$ cat config.mk
export PLATFORM = asap7
export DESIGN_NAME = bt_state_tx
export DESIGN_NICKNAME = d
export VERILOG_FILES = /design/src/rtl/bt_pkg.sv /design/src/rtl/uart_tx_byte.sv /design/src/rtl/bt_state_tx.sv
export SDC_FILE = /design/constraint.sdc
export NUM_CORES = 1
export LEC_CHECK = 0
export ABC_AREA = 0
export BUFFER_PORTS_ARGS = -buffer_cell BUFx4_ASAP7_75t_R
export CAP_MARGIN = 0
export CORE_MARGIN = 2
export CORE_UTILIZATION = 57
export CORNER = BC
export DETAILED_ROUTE_END_ITERATION = 10
export PLACE_DENSITY = 0.87
export SYNTH_ARGS = -nofsm -noshare
export SYNTH_HDL_FRONTEND = slang
export SYNTH_SLANG_ARGS = --single-unit
export TNS_END_PERCENT = 5
$ cat constraint.sdc
# times in ps, capacitances in fF
create_clock -name clk -period 460 [get_ports clk]
set_input_delay 0 -clock clk [delete_from_list [all_inputs] [get_ports clk]]
set_output_delay 0 -clock clk [all_outputs]
set_load 2 [all_outputs]
$ cat src/rtl/bt_pkg.sv
// Shared constants, FSM encoding and frame-byte helpers for the Bluetooth
// game-state transmitter.
package bt_pkg;

    localparam logic [7:0] BT_HDR       = 8'hA5;
    localparam int         BT_FRAME_LEN = 6;

    typedef enum logic [1:0] {
        ST_IDLE  = 2'd0,
        ST_START = 2'd1,
        ST_DATA  = 2'd2,
        ST_STOP  = 2'd3
    } tx_state_e;

    function automatic logic [7:0] bt_checksum(input logic [9:0] px, input logic [9:0] px2);
        return {6'b0, px[9:8]} ^ px[7:0] ^ {6'b0, px2[9:8]} ^ px2[7:0];
    endfunction

    function automatic logic [7:0] bt_frame_byte(input logic [2:0] idx,
                                                 input logic [9:0] px,
                                                 input logic [9:0] px2,
                                                 input logic [7:0] chk);
        logic [7:0] b;
        case (idx)
            3'd0:    b = BT_HDR;
            3'd1:    b = {6'b0, px[9:8]};
            3'd2:    b = px[7:0];
            3'd3:    b = {6'b0, px2[9:8]};
            3'd4:    b = px2[7:0];
            3'd5:    b = chk;
            default: b = BT_HDR;
        endcase
        return b;
    endfunction

endpackage

$ cat src/rtl/uart_tx_byte.sv
// 8N1 byte serializer. A byte offered with valid in the cycle ready is high
// starts on the very next cycle, so consecutive bytes have no gap.
module uart_tx_byte
    import bt_pkg::*;
#(
    parameter int CLKS_PER_BIT = 10
) (
    input  logic       clk,
    input  logic       rst_n,
    input  logic [7:0] data,
    input  logic       valid,
    output logic       ready,
    output logic       tx
);

    localparam int             TW     = (CLKS_PER_BIT > 2) ? $clog2(CLKS_PER_BIT) : 1;
    localparam logic [TW-1:0]  T_LAST = TW'(CLKS_PER_BIT - 1);
    localparam logic [TW-1:0]  T_ONE  = TW'(1);

    tx_state_e      state_r, state_s;
    logic [TW-1:0]  timer_r, timer_s;
    logic [2:0]     bit_idx_r, bit_idx_s;
    logic [7:0]     shreg_r, shreg_s;
    logic           tx_r, tx_s;
    logic           ready_r, ready_s;
    logic           bit_end_s;

    // Next-state and next-output logic for the serializer FSM.
    always_comb begin
        state_s   = state_r;
        timer_s   = timer_r;
        bit_idx_s = bit_idx_r;
        shreg_s   = shreg_r;
        tx_s      = tx_r;
        bit_end_s = (timer_r == T_LAST);
        case (state_r)
            ST_IDLE: begin
                timer_s = '0;
                if (valid) begin
                    state_s = ST_START;
                    shreg_s = data;
                    tx_s    = 1'b0;
                end else begin
                    tx_s    = 1'b1;
                end
            end
            ST_START: begin
                if (bit_end_s) begin
                    state_s   = ST_DATA;
                    timer_s   = '0;
                    bit_idx_s = 3'd0;
                    tx_s      = shreg_r[0];
                end else begin
                    timer_s   = timer_r + T_ONE;
                end
            end
            ST_DATA: begin
                if (bit_end_s) begin
                    timer_s = '0;
                    if (bit_idx_r == 3'd7) begin
                        state_s = ST_STOP;
                        tx_s    = 1'b1;
                    end else begin
                        bit_idx_s = bit_idx_r + 3'd1;
                        shreg_s   = {1'b0, shreg_r[7:1]};
                        tx_s      = shreg_r[1];
                    end
                end else begin
                    timer_s = timer_r + T_ONE;
                end
            end
            ST_STOP: begin
                if (bit_end_s) begin
                    timer_s = '0;
                    if (valid) begin
                        state_s = ST_START;
                        shreg_s = data;
                        tx_s    = 1'b0;
                    end else begin
                        state_s = ST_IDLE;
                        tx_s    = 1'b1;
                    end
                end else begin
                    timer_s = timer_r + T_ONE;
                end
            end
            default: begin
                state_s = ST_IDLE;
                timer_s = '0;
                tx_s    = 1'b1;
            end
        endcase
        // ready is registered one cycle early so it lands exactly on the last stop-bit cycle
        ready_s = (state_s == ST_STOP) && (timer_s == T_LAST);
    end

    // Serializer state register with synchronous active-low reset.
    always_ff @(posedge clk) begin
        if (!rst_n) begin
            state_r   <= ST_IDLE;
            timer_r   <= '0;
            bit_idx_r <= 3'd0;
            shreg_r   <= 8'd0;
            tx_r      <= 1'b1;
            ready_r   <= 1'b0;
        end else begin
            state_r   <= state_s;
            timer_r   <= timer_s;
            bit_idx_r <= bit_idx_s;
            shreg_r   <= shreg_s;
            tx_r      <= tx_s;
            ready_r   <= ready_s;
        end
    end

    assign ready = ready_r;
    assign tx    = tx_r;

endmodule

$ cat src/rtl/bt_state_tx.sv
// Streams {header, x, x2, checksum} frames over UART to the Bluetooth module;
// snapshots positions on accept and sequences the six bytes back to back.
module bt_state_tx
    import bt_pkg::*;
#(
    parameter int CLK_HZ = 50_000_000,
    parameter int BAUD   = 9600
) (
    input  logic       clk,
    input  logic       rst_n,
    input  logic       send_req,
    input  logic [9:0] x,
    input  logic [9:0] x2,
    output logic       tx,
    output logic       busy,
    output logic       frame_done,
    output logic       overrun
);

    localparam int         CLKS_PER_BIT = CLK_HZ / BAUD;
    localparam logic [2:0] LAST_BYTE    = 3'(BT_FRAME_LEN - 1);

    if (CLKS_PER_BIT < 2) begin : g_cfg_err
        $error("bt_state_tx: CLK_HZ/BAUD must be at least 2");
    end

    logic       busy_r;
    logic       frame_done_r;
    logic       overrun_r;
    logic [2:0] byte_idx_r;
    logic [9:0] x_r;
    logic [9:0] x2_r;
    logic [7:0] chk_r;
    logic       accept_s;
    logic       valid_s;
    logic [7:0] data_s;
    logic       ready_s;

    assign accept_s = send_req && !busy_r;

    // Byte offered to the serializer: header on accept, then the snapshot bytes.
    always_comb begin
        valid_s = 1'b0;
        data_s  = 8'd0;
        if (!busy_r) begin
            valid_s = accept_s;
            data_s  = BT_HDR;
        end else begin
            valid_s = ready_s && (byte_idx_r < LAST_BYTE);
            data_s  = bt_frame_byte(byte_idx_r + 3'd1, x_r, x2_r, chk_r);
        end
    end

    // Frame sequencing, snapshot and status flags.
    always_ff @(posedge clk) begin
        if (!rst_n) begin
            busy_r       <= 1'b0;
            frame_done_r <= 1'b0;
            overrun_r    <= 1'b0;
            byte_idx_r   <= 3'd0;
            x_r          <= 10'd0;
            x2_r         <= 10'd0;
            chk_r        <= 8'd0;
        end else begin
            frame_done_r <= 1'b0;
            if (accept_s) begin
                busy_r     <= 1'b1;
                byte_idx_r <= 3'd0;
                x_r        <= x;
                x2_r       <= x2;
                chk_r      <= bt_checksum(x, x2);
            end else if (busy_r && ready_s) begin
                if (byte_idx_r == LAST_BYTE) begin
                    busy_r       <= 1'b0;
                    frame_done_r <= 1'b1;
                    byte_idx_r   <= 3'd0;
                end else begin
                    byte_idx_r   <= byte_idx_r + 3'd1;
                end
            end
            if (send_req && busy_r) begin
                overrun_r <= 1'b1;
            end
        end
    end

    uart_tx_byte #(
        .CLKS_PER_BIT (CLKS_PER_BIT)
    ) u_byte (
        .clk   (clk),
        .rst_n (rst_n),
        .data  (data_s),
        .valid (valid_s),
        .ready (ready_s),
        .tx    (tx)
    );

    assign busy       = busy_r;
    assign frame_done = frame_done_r;
    assign overrun    = overrun_r;

endmodule

==> results of run 1 <==
==> per-stage QoR <==
stage,util [%],power (mW),hold WS [ps],instance area (um^2)
finish,69.1,0.520,2.09,58.9
global route,69.1,0.530,0.280,58.9
CTS,68.1,0.516,0.216,58.1
detailed placement,61.5,0.298,29.0,52.5
global placement,61.5,0.298,28.7,52.5
floorplan,-,0.286,10.7,49.9
==> worst max-delay path, cell delays in order, from the launching register on <==
cell	delay, ps
DFFHQNx1	58
OR4x1	56
NOR3x1	29
XNOR2x2	29
AND5x1	31
AND5x1	30
==> power groups by stage <==
stage | registers (mW) | clock network [mW] | logic [mW]
CTS | 0.225 | 0.218 | 0.0738
global placement | 0.233 | 0 | 0.0649
finish | 0.225 | 0.218 | 0.0775
global route | 0.226 | 0.224 | 0.0803
detailed placement | 0.233 | 0 | 0.0656
floorplan | 0.230 | 0 | 0.0552
==> what timing repair did <==
item,4_1_cts,5_1_grt
resized for setup,0,0
hold endpoints to repair,34,14
hold buffers,43,12
==> worst max-delay path by stage <==
stage	from	slack [ps]	cells after the start	endpoint
2_1_floorplan	u_byte.timer_r[1]$_SDFF_PN0_	245	8	u_byte.shreg_r[1]$_SDFFE_PN0P_
3_3_place_gp	u_byte.timer_r[0]$_SDFF_PN0_	226	5	u_byte.ready$_SDFF_PN0_
3_5_place_dp	u_byte.timer_r[0]$_SDFF_PN0_	221	5	u_byte.ready$_SDFF_PN0_
4_1_cts	u_byte.timer_r[0]$_SDFF_PN0_	216	5	u_byte.ready$_SDFF_PN0_
5_1_grt	u_byte.timer_r[0]$_SDFF_PN0_	210	5	u_byte.ready$_SDFF_PN0_
6_report	u_byte.timer_r[0]$_SDFF_PN0_	215	5	u_byte.ready$_SDFF_PN0_
==> state kept, by name, summed over array words and instances (netlist names) <==
| signal | count |
|---|---|
| busy | 1 |
| chk_r | 8 |
| u_byte.ready | 1 |
| u_byte.tx | 1 |
| x_r | 10 |
| overrun | 1 |
| u_byte.shreg_r | 8 |
| u_byte.timer_r | 13 |
| x2_r | 10 |
| u_byte.bit_idx_r | 3 |
| frame_done | 1 |
| u_byte.state_r | 2 |
| byte_idx_r | 3 |
==> cell usage in the layout, fill, tap and decap left out, types with 6 or more instances in the layout <==
cell type / count
OR3x1: 18
OR4x1: 8
OAI21x1: 9
BUFx2: 64
BUFx4: 26
AND2x2: 11
DFFHQNx1: 62
OA31x2: 8
AO21x1: 18
INVx1: 19
XNOR2x2: 6
AND3x1: 15
XOR2x2: 10
NOR2x1: 15
OA211x2: 39
OA22x2: 6
OA21x2: 12
NAND2x1: 45
==> cell families after synthesis <==
kind of cell / after synthesis / synth area share, %
AND/OR/NAND/NOR: 131 / 24.5
AO/OA/AOI/OAI: 110 / 27.6
flip-flops: 62 / 36.2
buffers and inverters: 45 / 6.07
XOR/XNOR: 16 / 5.14
adder cells (fa/ha/maj): 2 / 0.526
==> layout make-up <==
| cell class | instances | area (um^2) |
|---|---|---|
| Multi-Input combinational cell | 259 | 28.8 |
| Fill cell | 368 | 26.3 |
| Sequential cell | 62 | 18.1 |
| Timing Repair Buffer | 82 | 6.75 |
| Clock buffer | 13 | 2.20 |
| Tap cell | 68 | 1.98 |
| Inverter | 19 | 0.831 |
| Clock inverter | 3 | 0.277 |
==> per-layer routing <==
| metal | vias to the layer above | track usage, % |
|---|---|---|
| M7 | - | 0 |
| M6 | 0 | 0 |
| M5 | 0 | 1.88 |
| M4 | 35 | 2.53 |
| M3 | 215 | 13.0 |
| M2 | 1972 | 13.8 |
| M1 | 1454 | - |
==> impl_metrics.json, run 1 <==
{
  "drive_above_1_share_pct": 45.7,
  "finalHoldViolations": 0,
  "netlist_area_um2": 49.9,
  "die_h_um": 13.4,
  "status": "complete, no violations",
  "antenna_cells": 0,
  "ys.flop_type": "DFFHQNx1",
  "yosysSeqAreaShare_pct": 36.2,
  "whs_endpoint": "x2_r[1]$_SDFFE_PN0P_",
  "drc": 0,
  "ys_ff_latch": 62,
  "cts_setup_buffers": 0,
  "synth_warnings": 1,
  "floorplan.initialDensity_pct": 58.6,
  "gp_congestion": 0.605,
  "drt_iter0_drc": 155,
  "p_comb_share_pct": 14.9,
  "p_leak_nw": 36.5,
  "worstPathRequired_ps": 497,
  "cp-end-kind": "flip-flop",
  "maxSlewViolCount": 0,
  "pre_cts_slack_ps": 221,
  "dpl.hpwl_um": 619,
  "synth_top_area_cell": "DFFHQNx1",
  "yosys-top-cells-count": "62 x DFFHQNx1, 45 x NAND2x1, 39 x OA211x2",
  "synthArstFlopShare_pct": 0,
  "vdd.ir_drop.worst_v": 0.00369,
  "grt_start_max_net_pins": 59,
  "holdPathStages": 4,
  "drv_cap": 0,
  "routedWlPerCell_um": 1.96,
  "cts_sinks": 62,
  "synth.most_common_cell": "DFFHQNx1",
  "top_layer": "M5",
  "power.internal_uw": 394,
  "ios": 27,
  "p_seq_share_pct": 43.3,
  "place_inst": 435,
  "timing.final.crit_share_pct": 53.2,
  "final_cell_count_no_fill": 506,
  "drt-total-wl_um": 992,
  "synthTopCellsByArea": "DFFHQNx1 36%, OA211x2 9.1%, NAND2x1 7.9%",
  "cts_made_buffers": 9,
  "cp.arrival_ps": 282,
  "insertion_delay_ps": 47,
  "r2r_setup_slack_ps": 215,
  "hold_class": "in2reg",
  "netlist_instances": 366,
  "rows": 34,
  "synth_cell_types": 34,
  "vias": 3676,
  "regToRegEndpoint": "u_byte.ready$_SDFF_PN0_",
  "p_switching_uw": 126,
  "finalCriticalPeriod_ps": 245,
  "powerDensity_mw_per_mm2": 8830,
  "clkPwrFrac_pct": 41.8,
  "path_max_fanout": 10,
  "clkSlewWorstSetupHoldPaths_ps": 28,
  "setup_ws_ps": 215,
  "vias_per_cell": 7.26,
  "netSwitchingFraction_pct": 24.3,
  "nets": 456,
  "clockBufferDepth": 2,
  "holdCritStartpoint": "x2[1]",
  "tns_ps": 0,
  "core_area_um2": 85.3,
  "fin_skew_ps": 4.41,
  "cts_tree": "done",
  "setup_viol": 0,
  "wirelength_m2_um": 344,
  "grt_pass1_vias": 3323,
  "portBuffers": 26,
  "avgSynthCellArea_um2": 0.136,
  "m4_length_um": 95,
  "clock.fmax_ghz": 4.08,
  "track_usage_pct": 6.44,
  "m3_length_um": 526,
  "worstSetupStartpointType": "flip-flop",
  "dr.pass1.iters": 4,
  "area_growth_pct": 18.0,
  "syn-num-nets": 389,
  "die_w_um": 13.4,
  "die_area_um2": 178,
  "maxSlewHeadroom_pct": 55.9,
  "worst-slew-pin-transition_ps": 141,
  "grt-ovfl-total": 0,
  "r2r_cells": 5,
  "h-tree-depth": 3,
  "critPathKind": "reg2reg",
  "r2r_start": "u_byte.timer_r[0]$_SDFF_PN0_",
  "synth_top_area_share_pct": 36.2,
  "ant_nets": 0,
  "root_buffer": "BUFx2",
  "rsz0062_at_grt": "no",
  "grt_pass1_wl_um": 1540
}
(Power assumes the default switching activity.)
==> run 2, diff against run 1 <==
Clock period 460 ps to 240 ps, I/O delays scaled along.
==> run 2 against run 1 <==
Effect of this change:
- sequential power increased by 91%
- sequential share of layout area fell by 0.091 points
- routed wire length grew 1.3%
- first-iteration DRC count decreased by 26%
- global-route usage up 0.23 points
- non-clock buffer count rose by 10
- critical path type unchanged
- largest power group unchanged
- highest routed layer unchanged
==> impl_metrics.json, run 2 (synthesized netlist as in run 1, its figures left out) <==
{
  "cts_made_buffers": 9,
  "dpl.hpwl_um": 640,
  "r2r_cells": 5,
  "cpMaxStageDelayCell": "DFFHQNx1",
  "cts_tree": "done",
  "fill_cells": 365,
  "grt_start_max_net_pins": 59,
  "ios": 27,
  "top_regs": "u_byte.timer_r x13, x2_r x10, x_r x10",
  "clock.fmax_ghz": 4.60,
  "m4_length_um": 92,
  "postCtsResizedCells": 0,
  "final_common_cell": "DFFHQNx1",
  "dr.pass1.iters": 4,
  "antenna_cells": 0,
  "maxSlewViolCount": 0,
  "h-tree-depth": 3,
  "floorplan.initialDensity_pct": 58.6,
  "design_area_um2": 59.1,
  "drc": 0,
  "cts_sinks": 62,
  "hold_class": "in2reg",
  "clkSlewWorstSetupHoldPaths_ps": 24,
  "wirelength_m2_um": 372,
  "gp_congestion": 0.578,
  "pre_cts_slack_ps": 24.0,
  "insertion_delay_ps": 47,
  "r2r_start": "u_byte.timer_r[2]$_SDFF_PN0_",
  "powerDensity_mw_per_mm2": 14800,
  "critPathTopFamily": "simple AND/OR/NAND/NOR gates",
  "nets": 466,
  "worstPathRequired_ps": 274,
  "path_cells": "OR3x1 > OR5x1 > OA21x2 > OA31x2 > AOI211x1",
  "finalCriticalPeriod_ps": 218,
  "place_inst": 449,
  "area_growth_pct": 18.4,
  "netSwitchingFraction_pct": 25.7,
  "drt-total-wl_um": 1010,
  "cp-end-kind": "flip-flop",
  "portBuffers": 26,
  "maxSlewHeadroom_pct": 68.7,
  "track_usage_pct": 6.67,
  "power.internal_uw": 650,
  "critPathKind": "reg2reg",
  "clockBufferDepth": 2,
  "worst-slew-pin-transition_ps": 100,
  "drv_cap": 0,
  "ant_nets": 0,
  "m3_length_um": 518,
  "setup_viol": 0,
  "clkPwrFrac_pct": 33.6,
  "rsz0062_at_grt": "no",
  "final_cell_count_no_fill": 516,
  "fin_hold_ws_ps": 2.19,
  "grt-ovfl-total": 0,
  "grt_pass1_wl_um": 1610,
  "grt_pass1_vias": 3476,
  "setup_ws_ps": 22.4,
  "tns_ps": 0,
  "p_seq_share_pct": 49.1,
  "crit_path_max_incr_delay_ps": 52,
  "status": "complete, no violations",
  "largest_reg_flops": 13,
  "rows": 34,
  "timing.final.crit_share_pct": 90.7,
  "worstSetupStartpointType": "flip-flop",
  "whs_endpoint": "x2_r[7]$_SDFFE_PN0P_",
  "holdPathStages": 4,
  "drive_above_1_share_pct": 46.9,
  "vias": 3703,
  "final_cell_mix": "62 x DFFHQNx1, 60 x BUFx2, 45 x NAND2x1",
  "routedWlPerCell_um": 1.95,
  "root_buffer": "BUFx2",
  "placed_area_um2": 53.7,
  "die_w_um": 13.4,
  "drt_iter0_drc": 115,
  "vias_per_cell": 7.18,
  "path_max_fanout": 8,
  "p_leak_nw": 37.3,
  "r2r_setup_slack_ps": 22,
  "vdd.ir_drop.worst_v": 0.00403,
  "finalHoldViolations": 0,
  "core_area_um2": 85.3,
  "die_h_um": 13.4,
  "cp_num_buf_inv": 0,
  "die_area_um2": 178,
  "holdCritStartpoint": "x2[7]",
  "p_switching_uw": 225,
  "regToRegEndpoint": "u_byte.shreg_r[6]$_SDFFE_PN0P_",
  "p_comb_share_pct": 17.3,
  "cp.arrival_ps": 251,
  "top_register": "u_byte.timer_r",
  "fin_skew_ps": 4.47
}
run 2: power by group through the flow:
stage	logic, mW	clock network, mW	registers, mW
after global placement	0.128	0	0.444
after detailed placement	0.130	0	0.445
after floorplan	0.106	0	0.442
after CTS	0.146	0.291	0.429
after global routing	0.157	0.307	0.431
final	0.151	0.294	0.430
run 2: cell type report:
cell class	instances	area, um^2	share of cell area, %
timing repair buffer	92	7.74	13.1
clock buffer	15	1.59	2.69
sequential	62	18.1	30.6
tap	68	1.98	3.35
inverter	19	0.831	1.41
clock inverter	1	0.0729	0.123
multi-input combinational	259	28.8	48.8
run 2: worst min-delay path: stages:
cell and delay (ps):
BUFx2 10, BUFx4 18, BUFx2 13, OA211x2 21
run 2: stage by stage:
| step | total power [mW] | utilization [%] |
|---|---|---|
| 2_1_floorplan | 0.548 | - |
| 3_3_place_gp | 0.573 | 63.0 |
| 3_5_place_dp | 0.575 | 63.0 |
| 4_1_cts | 0.866 | 68.7 |
| 5_1_grt | 0.894 | 69.3 |
| 6_report | 0.874 | 69.3 |
run 2: how the worst max path moves through the flow:
stage | startpoint | to | slack (ps) | depth (start not counted)
CTS | u_byte.timer_r[2]$_SDFF_PN0_ | u_byte.shreg_r[6]$_SDFFE_PN0P_ | 25 | 5
finish | u_byte.timer_r[2]$_SDFF_PN0_ | u_byte.shreg_r[6]$_SDFFE_PN0P_ | 22 | 5
global route | u_byte.timer_r[2]$_SDFF_PN0_ | u_byte.shreg_r[4]$_SDFFE_PN0P_ | 20 | 5
detailed placement | u_byte.timer_r[2]$_SDFF_PN0_ | u_byte.shreg_r[1]$_SDFFE_PN0P_ | 24 | 5
floorplan | u_byte.timer_r[1]$_SDFF_PN0_ | u_byte.shreg_r[1]$_SDFFE_PN0P_ | 25 | 8
global placement | u_byte.timer_r[2]$_SDFF_PN0_ | u_byte.shreg_r[1]$_SDFFE_PN0P_ | 27 | 5
run 2: layer usage:
| layer | part of all wire, % | GRT usage [%] | vias to the layer above |
|---|---|---|---|
| M7 | 0 | 0 | - |
| M6 | 0 | 0 | 0 |
| M5 | 2.2 | 1.75 | 0 |
| M4 | 9.2 | 2.26 | 26 |
| M3 | 52 | 13.5 | 223 |
| M2 | 37 | 14.8 | 1980 |
| M1 | - | - | 1474 |
run 2: timing repair:
item | CTS | global route
hold buffers | 43 | 8
setup buffers | 0 | 0
hold endpoints to repair | 34 | 10
